$ cat src/rtl/web_pkg.sv
`default_nettype none
// ============================================================================
// web_pkg : shared constants and types for the web interface byte path
// Rev 1.0
// ============================================================================
package web_pkg;

  localparam logic [7:0] WEB_OFFSET  = 8'h20;
  localparam int         WEB_MIN_GAP = 3;

  typedef enum logic [1:0] {
    IDLE    = 2'd0,
    HOLDOFF = 2'd1,
    READY   = 2'd2
  } rx_gap_state_t;

endpackage
`default_nettype wire

$ cat src/rtl/web_sync_fifo.sv
`default_nettype none
// ============================================================================
// web_sync_fifo : single-clock FIFO with wrap-bit pointers and occupancy
// Rev 1.0
// ============================================================================
module web_sync_fifo #(
  parameter int WIDTH = 8,
  parameter int DEPTH = 8
) (
  input  logic                     clk,
  input  logic                     rst_n,
  input  logic                     wr_en_i,
  input  logic [WIDTH-1:0]         wr_data_i,
  input  logic                     rd_en_i,
  output logic [WIDTH-1:0]         rd_data_o,
  output logic [$clog2(DEPTH):0]   fill_o,
  output logic                     full_o,
  output logic                     empty_o
);

  localparam int AW = $clog2(DEPTH);

  logic [AW:0]      wr_ptr_q, wr_ptr_d;
  logic [AW:0]      rd_ptr_q, rd_ptr_d;
  logic [WIDTH-1:0] mem_q [DEPTH];
  logic             w_full;
  logic             w_empty;
  logic             w_wr;
  logic             w_rd;

  assign w_empty = (wr_ptr_q == rd_ptr_q);
  assign w_full  = (wr_ptr_q[AW] != rd_ptr_q[AW]) &&
                   (wr_ptr_q[AW-1:0] == rd_ptr_q[AW-1:0]);

  // A write into a full FIFO is allowed only when the head leaves this cycle
  assign w_rd = rd_en_i && !w_empty;
  assign w_wr = wr_en_i && (!w_full || w_rd);

  assign wr_ptr_d = w_wr ? wr_ptr_q + 1'b1 : wr_ptr_q;
  assign rd_ptr_d = w_rd ? rd_ptr_q + 1'b1 : rd_ptr_q;

  always_ff @(posedge clk or negedge rst_n) begin
    if (!rst_n) begin
      wr_ptr_q <= '0;
      rd_ptr_q <= '0;
    end else begin
      wr_ptr_q <= wr_ptr_d;
      rd_ptr_q <= rd_ptr_d;
    end
  end

  always_ff @(posedge clk) begin
    if (w_wr) begin
      mem_q[wr_ptr_q[AW-1:0]] <= wr_data_i;
    end
  end

  assign rd_data_o = w_empty ? '0 : mem_q[rd_ptr_q[AW-1:0]];
  assign fill_o    = wr_ptr_q - rd_ptr_q;
  assign full_o    = w_full;
  assign empty_o   = w_empty;

endmodule
`default_nettype wire

$ cat src/rtl/web_rx_decoder.sv
`default_nettype none
// ============================================================================
// web_rx_decoder : strips the encode offset, polices pulse spacing, buffers
// decoded bytes and hands them out on ready/valid.   Rev 1.0
// ============================================================================
module web_rx_decoder
  import web_pkg::*;
#(
  parameter int         DEPTH   = 8,
  parameter logic [7:0] OFFSET  = WEB_OFFSET,
  parameter int         MIN_GAP = WEB_MIN_GAP
) (
  input  logic                   clk,
  input  logic                   rst_n,
  input  logic [7:0]             in_data,
  input  logic                   in_valid,
  output logic [7:0]             out_data,
  output logic                   out_valid,
  input  logic                   out_ready,
  output logic [$clog2(DEPTH):0] fill,
  output logic                   overflow,
  output logic                   gap_err,
  input  logic                   err_clr
);

  localparam logic [3:0] c_MIN_GAP = 4'(MIN_GAP);

  rx_gap_state_t state_q, state_d;
  logic [3:0]    cnt_q, cnt_d;
  logic          ovf_q, ovf_d;
  logic          gap_q, gap_d;
  logic          w_accept;
  logic          w_gap_viol;
  logic          w_full;
  logic          w_empty;
  logic          w_pop;
  logic [7:0]    w_decoded;

  assign w_decoded = in_data - OFFSET;

  always_comb begin
    state_d    = state_q;
    cnt_d      = cnt_q;
    w_accept   = 1'b0;
    w_gap_viol = 1'b0;
    case (state_q)
      IDLE: begin
        if (in_valid) begin
          w_accept = 1'b1;
          cnt_d    = 4'd1;
          state_d  = HOLDOFF;
        end
      end
      HOLDOFF: begin
        // Any pulse, legal or not, restarts the spacing window
        if (in_valid) begin
          cnt_d = 4'd1;
          if (cnt_q < c_MIN_GAP) begin
            w_gap_viol = 1'b1;
          end else begin
            w_accept = 1'b1;
          end
        end else if (cnt_q >= c_MIN_GAP) begin
          state_d = READY;
        end else begin
          cnt_d = cnt_q + 4'd1;
        end
      end
      READY: begin
        if (in_valid) begin
          w_accept = 1'b1;
          cnt_d    = 4'd1;
          state_d  = HOLDOFF;
        end
      end
      default: begin
        state_d = IDLE;
        cnt_d   = '0;
      end
    endcase
  end

  assign w_pop = !w_empty && out_ready;

  // Set wins over clear
  assign ovf_d = (w_accept && w_full && !w_pop) || (ovf_q && !err_clr);
  assign gap_d = w_gap_viol || (gap_q && !err_clr);

  always_ff @(posedge clk or negedge rst_n) begin
    if (!rst_n) begin
      state_q <= IDLE;
      cnt_q   <= '0;
      ovf_q   <= 1'b0;
      gap_q   <= 1'b0;
    end else begin
      state_q <= state_d;
      cnt_q   <= cnt_d;
      ovf_q   <= ovf_d;
      gap_q   <= gap_d;
    end
  end

  web_sync_fifo #(
    .WIDTH (8),
    .DEPTH (DEPTH)
  ) u_fifo (
    .clk       (clk),
    .rst_n     (rst_n),
    .wr_en_i   (w_accept),
    .wr_data_i (w_decoded),
    .rd_en_i   (out_ready),
    .rd_data_o (out_data),
    .fill_o    (fill),
    .full_o    (w_full),
    .empty_o   (w_empty)
  );

  assign out_valid = !w_empty;
  assign overflow  = ovf_q;
  assign gap_err   = gap_q;

endmodule
`default_nettype wire

$ cat config.mk
export PLATFORM = ihp-sg13g2
export DESIGN_NAME = web_rx_decoder
export DESIGN_NICKNAME = d
export VERILOG_FILES = /design/src/rtl/web_pkg.sv /design/src/rtl/web_sync_fifo.sv /design/src/rtl/web_rx_decoder.sv
export SDC_FILE = /design/constraint.sdc
export NUM_CORES = 1
export LEC_CHECK = 0
export ABC_AREA = 1
export BUFFER_PORTS_ARGS = -buffer_cell sg13g2_buf_2
export CORE_MARGIN = 30
export CORE_UTILIZATION = 60
export CTS_CLUSTER_SIZE = 7
export DETAILED_ROUTE_END_ITERATION = 16
export GPL_ROUTABILITY_DRIVEN = 0
export PLACE_DENSITY_LB_ADDON = 0.3
export SLEW_MARGIN = 20
export SYNTH_ARGS = -nofsm -noshare
export SYNTH_HDL_FRONTEND = slang
export SYNTH_SLANG_ARGS = --single-unit
$ cat constraint.sdc
create_clock -name clk -period 2.79 [get_ports clk]
set_input_delay 0.4185 -clock clk [delete_from_list [all_inputs] [get_ports clk]]
set_output_delay 0.4185 -clock clk [all_outputs]
set_load 0.02 [all_outputs]
==> impl_metrics.csv, run 1 <==
group,metric,value,unit
grt,gr-total-overflow,0,
grt,grtUsagemetal4,0.3456,%
sta,fin_setup_tns,0,ns
sta,max_freq,0.4779,GHz
placed_design,dp_hpwl,9935,µm
routing,drt_iter0_drc,153,
sta,setup_viol,0,
grt,grt_antenna_before_repair,0,
setup_path,rr_worst_depth,9,
sta,min_period,2.092,ns
grt,grt_pass1_wl,20250,µm
final_layout,n_fill_cell,533,
setup_path,crit_chain,"buf_1 -> nand2_1 -> inv_1 -> buf_1 -> a21o_1 -> a21oi_1 -> a221oi_1 -> buf_2",
setup_path,max_stage_delay,0.22,ns
logic_synthesis,yosysWarnings,1,
clock_tree,ctsHoldBuffers,0,
sta,min_period_over_period,75.00,%
sta,slew_violations,0,
worst_hold_path,hold_depth,2,
die,core-area,11480,µm²
final_layout,nets,542,
status,violations,"max-fanout violations",
setup_path,path_buf_inv,4,
grt,grtUsagemetal3,10.17,%
clock_tree,clock-sinks,80,
die,die_w,168.9,µm
logic_synthesis,synth-seq-cells,80,
clock_tree,numCtsBuffers,17,
final_layout,drive_gt1_share,10.82,%
setup_path,worst_path_max_delay_cell,"dfrbpq_1",
sta,drv_fanout,1,
job,max_cap_violations,0,
sta,max-slew-margin-rel,83.22,%
setup_path,cpLargestDelayFamily,"buffers and inverters",
worst_hold_path,hp-class,"in -> reg",
power_and_ir_drop,p_leak,0.2545,µW
routing,drcViolationCount,0,
die,dieArea,28520,µm²
setup_path,crit_top_cell,"buf_1",
sta,hold_viol,0,
setup_path,path_class,"reg -> out",
logic_synthesis,postSynthCellCount,412,
clock_tree,cts_setup_buffers,0,
logic_synthesis,syn_area,7112,µm²
die,initial_utilization,61.95,%
sta,grt_setup_unrepaired,"false",
clock_tree,htreeDepth,4,
routing,vias,3196,
final_layout,final_common_cell,"nand2_1",
grt,grt_max_degree,17,
setup_path,critPathArrivalTime,1.67,ns
final_layout,diodes,0,
sta,fin_skew,0.003786,ns
logic_synthesis,yosysSeqAreaShare,55.10,%
placed_design,place_area,7749,µm²
routing,first_pass_iters,4,
grt,grt_pass1_vias,3224,
setup_path,path_max_fanout,8,
clock_tree,clock_latency,0.33,ns
grt,grt-busiest-layer,"Metal2",
routing,drtAntennaViolNets,0,
final_layout,layout_common_cells,"nand2_1 (91), dfrbpq_1 (80), tiehi (64), o21ai_1 (56), buf_1 (33)",
clock_tree,cts_tree,"built",
setup_path,crit_path_end_kind,"output pin",
die,die-height,168.9,µm
final_layout,seq_area,3919,µm²
logic_synthesis,synth_cell_types,27,
final_layout,fin_area,8141,µm²
clock_tree,clk_pin_slew,0.03,ns
setup_path,required,2.37,ns
power_and_ir_drop,peakVddDrop,10.02,mV
clock_tree,clock_path_buffers,2,
clock_tree,cts.repair.resized,0,
grt,use_metal2,14.82,%
sta,tightestPinTransition,0.4206,ns
logic_synthesis,synth.avg_cell_area,17.26,µm²
status,status,"complete, but fails checks",
clock_tree,cts_root_buffer,"buf_4",
placed_design,numPortBuffers,27,
die,num_io_pins,28,
die,taps,0,
final_layout,area_delta_synth_final,14.46,%
final_layout,multi_input_area,2740,µm²
routing,avgViaCountPerCell,6.065,
die,rows,28,
routing,wire_per_inst,24.11,µm
routing,drt_wl_total,12710,µm
setup_path,cp.depth,8,
setup_path,start_kind,"flop",
grt,grt.total_usage,6.198,%
power_and_ir_drop,power.density,572.7,nW/µm²
-- synthesized netlist by cell type (all sizes together) --
| library cell | instances | share of area, % |
|---|---|---|
| a21o | 11 | 2.0 |
| o21ai | 56 | 7.1 |
| a221oi | 11 | 2.2 |
| nand2b | 1 | 0.13 |
| nor2b | 10 | 1.4 |
| a22oi | 4 | 0.61 |
| mux2 | 14 | 3.6 |
| buf | 25 | 4.3 |
| dfrbpq | 80 | 55 |
| xnor2 | 10 | 2.0 |
| nor3 | 8 | 1.1 |
| tiehi | 1 | 0.10 |
| nor2 | 10 | 1.1 |
| a21oi | 15 | 1.9 |
| nor4 | 2 | 0.31 |
| nand4 | 16 | 2.4 |
| inv | 26 | 2.0 |
| nand3 | 7 | 0.89 |
| nand2 | 100 | 11 |
| xor2 | 5 | 1.0 |
-- flip-flops by register name (all words and copies together) (netlist names) --
register / count
cnt_q: 4
gap_err: 1
overflow: 1
state_q: 2
u_fifo.mem_q: 64
u_fifo.rd_ptr_q: 4
u_fifo.wr_ptr_q: 4
-- through the flow --
stage | hold slack [ns] | total power, µW | setup slack [ns] | util (%) | instances
3_5_place_dp | 0.2671 | 3960 | 1.067 | 67.49 | 510
5_1_grt | 0.2234 | 4914 | 0.5877 | 70.91 | 527
3_3_place_gp | 0.2660 | 3912 | 1.104 | 67.49 | 510
6_report | 0.2364 | 4662 | 0.6976 | 70.91 | 527
2_1_floorplan | 0.2569 | 3481 | 1.353 | - | 475
4_1_cts | 0.2261 | 4680 | 0.6923 | 70.91 | 527
-- path summary, 6_finish.rpt --
kind / slack, ns / from / end
min in group asynchronous: 0.30 / rst_n / cnt_q[3]
hold reg to reg: 0.28 / cnt_q[3] / cnt_q[3]
setup reg to reg: 1.15 / u_fifo.wr_ptr_q[2] / u_fifo.mem_q[5][1]
setup / recovery: 0.70 / u_fifo.rd_ptr_q[0] / out_data[4]
hold / removal: 0.24 / err_clr / gap_err
max in group asynchronous: 2.21 / rst_n / u_fifo.rd_ptr_q[1]
-- logic make-up (layout without fill, tap and decap cells) --
logic type | count (synthesis) | count (layout) | share of synthesized area (%)
and+or+nand+nor | 154 | 154 | 18.01
AOI/OAI and AO/OA | 97 | 97 | 13.88
DFF | 80 | 80 | 55.10
buffers and inverters | 51 | 103 | 6.276
xor gates and xnor gates | 15 | 15 | 3.061
muxes | 14 | 14 | 3.572
other | 1 | 64 | 0.1020
-- power breakdown --
group | total, µW | switching, µW | internal (µW)
Combinational | 1510 | 897 | 608
Clock | 710 | 278 | 432
Sequential | 2450 | 205 | 2240
Total | 4660 | 1380 | 3280
-- layer usage --
| layer | wire (µm) | vias to the layer above |
|---|---|---|
| Metal5 | 0 | - |
| Metal4 | 454 | 0 |
| Metal3 | 5831 | 75 |
| Metal2 | 6419 | 1484 |
| Metal1 | - | 1637 |
-- final cells by class --
class | count | area share, %
sequential | 80 | 48.14
multi-input combinational | 280 | 33.65
timing repair buffer | 60 | 5.951
tie | 64 | 5.705
clock buffer | 17 | 4.814
inverter | 26 | 1.738
Power figures use the tool's default switching activity.
==> run 2: changes to the inputs <==
ABC_AREA = 0   (was 1)
CORE_UTILIZATION = 59   (was 60)
clock period = 2.1 ns   (was 2.79 ns; I/O delays follow)
==> run 2 against run 1 <==
Net effect: the flow still finishes with violations (max-fanout violations); area after synthesis fell by 2.9%; sequential power increased by 32%; design area decreased by 2.5%; largest power group unchanged; core utilization fell by 1.2 points; worst hold slack got worse by 0.10 ns.
==> impl_metrics.csv, run 2 <==
group,metric,value,unit
die,taps,0,
logic_synthesis,synth_cell_types,29,
logic_synthesis,synth-seq-cells,80,
placed_design,place_area,7546,µm²
power_and_ir_drop,p_seq_share,52.0,%
logic_synthesis,yosysWarnings,1,
setup_path,path_class,"reg -> out",
placed_design,dp_cells,372,
die,num_io_pins,28,
logic_synthesis,ys.flop_type,"dfrbpq_1",
logic_synthesis,yosysSeqAreaShare,56.75,%
sta,hold_viol,0,
routing,vias,2296,
status,violations,"max-fanout violations",
logic_synthesis,synth-simple-area-share,7.698,%
routing,drcViolationCount,0,
power_and_ir_drop,p_clk_share,15.1,%
setup_path,rrSetupSlack,0.30,ns
sta,min_period_over_period,93.38,%
setup_path,start_kind,"flop",
sta,tightestPinTransition,0.6299,ns
power_and_ir_drop,peakVddDrop,7.557,mV
sta,grt_setup_unrepaired,"false",
grt,grt_pass1_wl,16830,µm
setup_path,rr_worst_depth,5,
grt,grt_antenna_before_repair,0,
logic_synthesis,yosysTopAreaCellShare,56.75,%
power_and_ir_drop,combPwrFrac,32.9,%
final_layout,n_fill_cell,495,
final_layout,area_delta_synth_final,14.95,%
die,rows,28,
final_layout,diodes,0,
clock_tree,numCtsBuffers,17,
setup_path,r2r_start,"u_fifo.rd_ptr_q[1]",
grt,grt.total_usage,5.359,%
worst_hold_path,hold_depth,2,
grt,gr-total-overflow,0,
routing,drt_iter0_drc,105,
clock_tree,cts_setup_buffers,0,
final_layout,fin_area,7938,µm²
power_and_ir_drop,switchingPower,1547,µW
logic_synthesis,synth-compound-area-share,2.626,%
job,max_cap_violations,0,
setup_path,path_max_fanout,8,
logic_synthesis,postSynthCellCount,282,
logic_synthesis,muxShareOfSynthArea,25.91,%
routing,first_pass_iters,4,
clock_tree,cts_tree,"built",
placed_design,numPortBuffers,27,
power_and_ir_drop,power.density,785.4,nW/µm²
clock_tree,clock-sinks,80,
logic_synthesis,synth_commonest_cells,"dfrbpq_1 (80), mux2_1 (65), mux4_1 (16)",
sta,fin_setup_tns,0,ns
logic_synthesis,synth_top_area_cell,"dfrbpq_1",
die,die_w,168.2,µm
logic_synthesis,synth.avg_cell_area,24.49,µm²
sta,fin_skew,0.004483,ns
logic_synthesis,synth_most_common_cell,"dfrbpq_1",
routing,dr_wl_metal3,4937,µm
clock_tree,htreeDepth,4,
worst_hold_path,hp-class,"in -> reg",
routing,drtAntennaViolNets,0,
logic_synthesis,synth.area.top_cells,"dfrbpq_1 (57%), mux2_1 (17%), mux4_1 (8.8%), xnor2_1 (2.5%), a21oi_1 (1.7%)",
sta,max_freq,0.5099,GHz
clock_tree,clock_latency,0.33,ns
grt,grt_pass1_vias,2458,
clock_tree,cts.repair.resized,0,
sta,max-slew-margin-rel,74.88,%
final_layout,layout_common_cells,"dfrbpq_1 (80), mux2_1 (65), tiehi (64), buf_2 (27)",
final_layout,fin_cells,389,
final_layout,nets,404,
routing,drt_wl_total,10850,µm
final_layout,drive_gt1_share,12.85,%
power_and_ir_drop,p_leak,0.2683,µW
sta,slew_violations,0,
worst_hold_path,worst_hold_path.endpoint,"overflow",
setup_path,r2r-end,"u_fifo.mem_q[3][6]",
routing,wl_metal2,5733,µm
final_layout,largest_reg_flops,64,
power_and_ir_drop,netSwitchingFraction,24.82,%
sta,setup_viol,0,
power_and_ir_drop,p_int,4687,µW
clock_tree,clk_pin_slew,0.03,ns
routing,dr_wl_metal4,176,µm
power_and_ir_drop,finalPower,6234,µW
status,status,"complete, but fails checks",
routing,wire_per_inst,27.89,µm
clock_tree,cts_root_buffer,"buf_4",
die,dieArea,28290,µm²
setup_path,crit_path_end_kind,"output pin",
placed_design,dp_hpwl,7924,µm
logic_synthesis,synth_comb_area_leader,"multiplexers",
logic_synthesis,synth_xor_area_share,3.573,%
clock_tree,ctsHoldBuffers,0,
routing,avgViaCountPerCell,5.902,
setup_path,critPathArrivalTime,1.65,ns
sta,min_period,1.961,ns
final_layout,final_common_cell,"dfrbpq_1",
die,die-height,168.2,µm
die,core-area,11380,µm²
sta,drv_fanout,1,
clock_tree,clock_path_buffers,2,
final_layout,fin_util,69.75,%
grt,grt_max_degree,17,
worst_hold_path,hold_path.startpoint,"err_clr",
die,initial_utilization,60.68,%
logic_synthesis,syn_area,6906,µm²
setup_path,required,1.78,ns
==> run 2: cell types whose count changed in the layout (fill, tap and decap cells not counted), sizes merged, moves of 16 or more <==
| cell | before | now |
|---|---|---|
| nand2 | 100 | 18 |
| mux2 | 14 | 65 |
| buf | 77 | 61 |
| o21ai | 56 | 3 |
| inv | 26 | 7 |
| mux4 | 0 | 16 |
==> run 2: worst max-delay path, stage by stage (launching register included) <==
cell      delay, ns
dfrbpq_1       0.19
buf_1          0.19
buf_1          0.38
mux4_1         0.32
nand2_1        0.05
a21oi_1        0.07
buf_2          0.12
==> run 2: cell families after synthesis <==
group           Yosys count
buf+inv                  24
other cells               1
xor+xnor                 17
mux                      81
compound gates           19
flops                    80
simple gates             60
==> run 2: area by class of cell <==
class,instances,area [µm²],share of cell area (%)
tie cells,64,464.5,5.851
repair buffers,44,375.6,4.731
clock buffers,17,391.9,4.937
flip-flops and latches,80,3919,49.37
multi-input cells,177,2749,34.63
inverters,7,38.10,0.4800
==> run 2: how the worst max path moves through the flow <==
stage / startpoint / to
CTS: u_fifo.rd_ptr_q[0] / out_data[6]
detailed placement: u_fifo.rd_ptr_q[1] / u_fifo.mem_q[5][4]
global placement: u_fifo.rd_ptr_q[1] / u_fifo.mem_q[5][5]
floorplan: u_fifo.rd_ptr_q[0] / out_data[0]
global route: u_fifo.rd_ptr_q[0] / out_data[0]
finish: u_fifo.rd_ptr_q[0] / out_data[6]
==> run 2: layer usage <==
metal / up-vias / global-route usage [%] / part of all wire, %
Metal1: 1229 / - / -
Metal2: 1039 / 12.79 / 53
Metal3: 28 / 9.045 / 46
Metal4: 0 / 0 / 1.6
Metal5: - / 0 / 0
==> run 2: power by group through the flow <==
stage                     sequential (µW)  clock [µW]  combinational, µW
final                                3240         943               2050
after global routing                 3290        1020               2230
after CTS                            3250         964               2080
after detailed placement             3270           0               2060
after global placement               3250           0               2030
after floorplan                      3180           0               1610
==> run 2: per-stage QoR <==
step / setup slack (ns) / hold slack, ns
2_1_floorplan: 0.7410 / 0.2523
3_3_place_gp: 0.4135 / 0.2622
3_5_place_dp: 0.3032 / 0.2647
4_1_cts: 0.1060 / 0.1139
5_1_grt: 0.03684 / 0.1069
6_report: 0.1389 / 0.1353
==> run 3: changes to the inputs <==
SETUP_SLACK_MARGIN = 0.4   (was not set)
==> run 3 against run 2 <==
Net effect: the flow still finishes with violations (max-fanout violations); fmax is 22% higher; global-route usage is 0.097 points higher; routed wire length is 2.5% higher; core utilization is 1.4 points higher; non-clock buffer count is 9 higher; flip-flop and latch count stayed put; cell count is 2.3% higher; critical endpoint is now out_data[2]; highest routed layer unchanged.
==> impl_metrics.csv, run 3 (synthesis results as in run 2) <==
group,metric,value,unit
power_and_ir_drop,peakVddDrop,8.273,mV
die,taps,0,
grt,grtUsagemetal3,9.180,%
grt,gr-total-overflow,0,
sta,max-slew-margin-rel,85.79,%
final_layout,nets,413,
setup_path,path_class,"reg -> out",
routing,first_pass_iters,4,
sta,drv_fanout,1,
clock_tree,cts_tree,"built",
setup_path,r2r_start,"u_fifo.wr_ptr_q[0]",
setup_path,path_buf_inv,2,
grt,grt.total_usage,5.456,%
placed_design,dp_hpwl,7924,µm
grt,grt_antenna_before_repair,0,
sta,max_freq,0.6198,GHz
placed_design,numPortBuffers,27,
grt,grtUsagemetal4,0,%
sta,min_period,1.613,ns
final_layout,layout_common_cells,"dfrbpq_1 (79), mux2_1 (65), tiehi (64), buf_2 (32), buf_8 (18)",
routing,wire_per_inst,27.94,µm
setup_path,path_max_fanout,6,
setup_path,rrSetupSlack,0.57,ns
clock_tree,htreeDepth,4,
final_layout,n_fill_cell,479,
sta,tightestPinTransition,0.3563,ns
sta,slew_violations,0,
setup_path,worst_path_max_delay_cell,"dfrbpq_1",
clock_tree,clock_path_buffers,2,
sta,grt_setup_unrepaired,"false",
routing,dr_wl_metal3,5001,µm
power_and_ir_drop,power.density,781.9,nW/µm²
grt,grt-busiest-layer,"Metal2",
routing,drtAntennaViolNets,0,
sta,fin_setup_tns,0,ns
routing,wl_metal2,5917,µm
die,initial_utilization,60.68,%
setup_path,cpLargestDelayFamily,"buffers and inverters",
final_layout,fin_cells,398,
setup_path,rr_worst_depth,6,
setup_path,crit_path_end_kind,"output pin",
grt,grt_pass1_vias,2494,
worst_hold_path,hold_path.startpoint,"err_clr",
final_layout,area_delta_synth_final,17.18,%
grt,grt_max_degree,17,
grt,use_metal2,13.05,%
routing,drt_wl_total,11120,µm
sta,min_period_over_period,76.83,%
final_layout,multi_input_area,2758,µm²
sta,setup_viol,0,
worst_hold_path,hold_depth,2,
setup_path,crit_top_cell,"buf_2",
clock_tree,clock_latency,0.33,ns
sta,layout_setup_ws,0.4867,ns
job,max_cap_violations,0,
setup_path,max_stage_delay,0.24,ns
clock_tree,clk_pin_slew,0.03,ns
final_layout,final_common_cell,"dfrbpq_1",
final_layout,largest_reg_flops,64,
die,rows,28,
status,violations,"max-fanout violations",
grt,grt_pass1_wl,17140,µm
clock_tree,cts_root_buffer,"buf_4",
sta,hold_viol,0,
die,dieArea,28290,µm²
final_layout,drive_gt1_share,16.33,%
final_layout,seq_area,3921,µm²
worst_hold_path,hp-class,"in -> reg",
sta,whs,0.1345,ns
sta,fin_skew,0.005696,ns
die,die-height,168.2,µm
setup_path,crit_chain,"xnor2_1 -> and4_2 -> buf_2 -> a21oi_1 -> buf_2",
routing,vias,2347,
clock_tree,clock-sinks,80,
setup_path,start_kind,"flop",
status,status,"complete, but fails checks",
routing,drcViolationCount,0,
die,core-area,11380,µm²
clock_tree,numCtsBuffers,17,
worst_hold_path,worst_hold_path.endpoint,"overflow",
placed_design,dp_cells,372,
setup_path,required,1.78,ns
die,num_io_pins,28,
routing,avgViaCountPerCell,5.897,
placed_design,place_ws,0.3032,ns
routing,dr_wl_metal4,202,µm
power_and_ir_drop,p_leak,0.2633,µW
setup_path,critPathArrivalTime,1.30,ns
routing,drt_iter0_drc,85,
final_layout,diodes,0,
die,die_w,168.2,µm
setup_path,r2r-end,"u_fifo.mem_q[7][3]",
[run 3: cell count changes in the layout (fill, tap and decap cells not counted), sizes merged]
cell	before	now
buf	61	70
[run 3: worst register-to-register path, stage by stage, from the launching register on]
cell and delay, ns:
dfrbpq_1 0.22, xnor2_1 0.15, and3_2 0.13, a22oi_1 0.27, nand4_1 0.28, buf_4 0.19, mux2_1 0.16
[run 3: per-stage QoR]
step           util, %  power [µW]  cell area, µm²
2_1_floorplan        -        4791            7363
3_3_place_gp     66.31        5281            7546
3_5_place_dp     66.31        5333            7546
4_1_cts          70.65        6330            8040
5_1_grt          71.11        6629            8092
6_report         71.11        6328            8092
[run 3: worst max-delay path by stage]
stage                  startpoint            endpoint  slack (ns)  depth (start not counted)
6_report       u_fifo.wr_ptr_q[0]         out_data[2]        0.49                          5
3_3_place_gp   u_fifo.rd_ptr_q[1]  u_fifo.mem_q[5][5]        0.41                          5
2_1_floorplan  u_fifo.rd_ptr_q[0]         out_data[0]        0.74                          5
3_5_place_dp   u_fifo.rd_ptr_q[1]  u_fifo.mem_q[5][4]        0.30                          5
4_1_cts        u_fifo.rd_ptr_q[0]         out_data[2]        0.41                          6
5_1_grt        u_fifo.wr_ptr_q[0]         out_data[2]        0.40                          5
[run 3: where the power goes]
group / internal [µW] / switching, µW
clock: 573 / 370
combinational: 1180 / 961
sequential: 3000 / 250
total: 4750 / 1580
[run 3: area by class of cell]
type	instances	share of cell area [%]
clock buffer	17	4.843
inverter	7	0.4709
multi-input combinational	177	34.08
sequential	80	48.45
tie	64	5.740
timing repair buffer	53	6.413
[run 3: layer usage]
metal	part of all wire, %	vias up
Metal5	0	-
Metal2	53	1069
Metal4	1.8	0
Metal3	45	27
Metal1	-	1251
[run 3: timing repair]
| item | in CTS | in global routing |
|---|---|---|
| hold buffers | 0 | 0 |
| endpoints found under the setup margin | 34 | 25 |
| setup buffers | 6 | 3 |
| gates resized for setup | 8 | 6 |
| pin swaps | 5 | 4 |
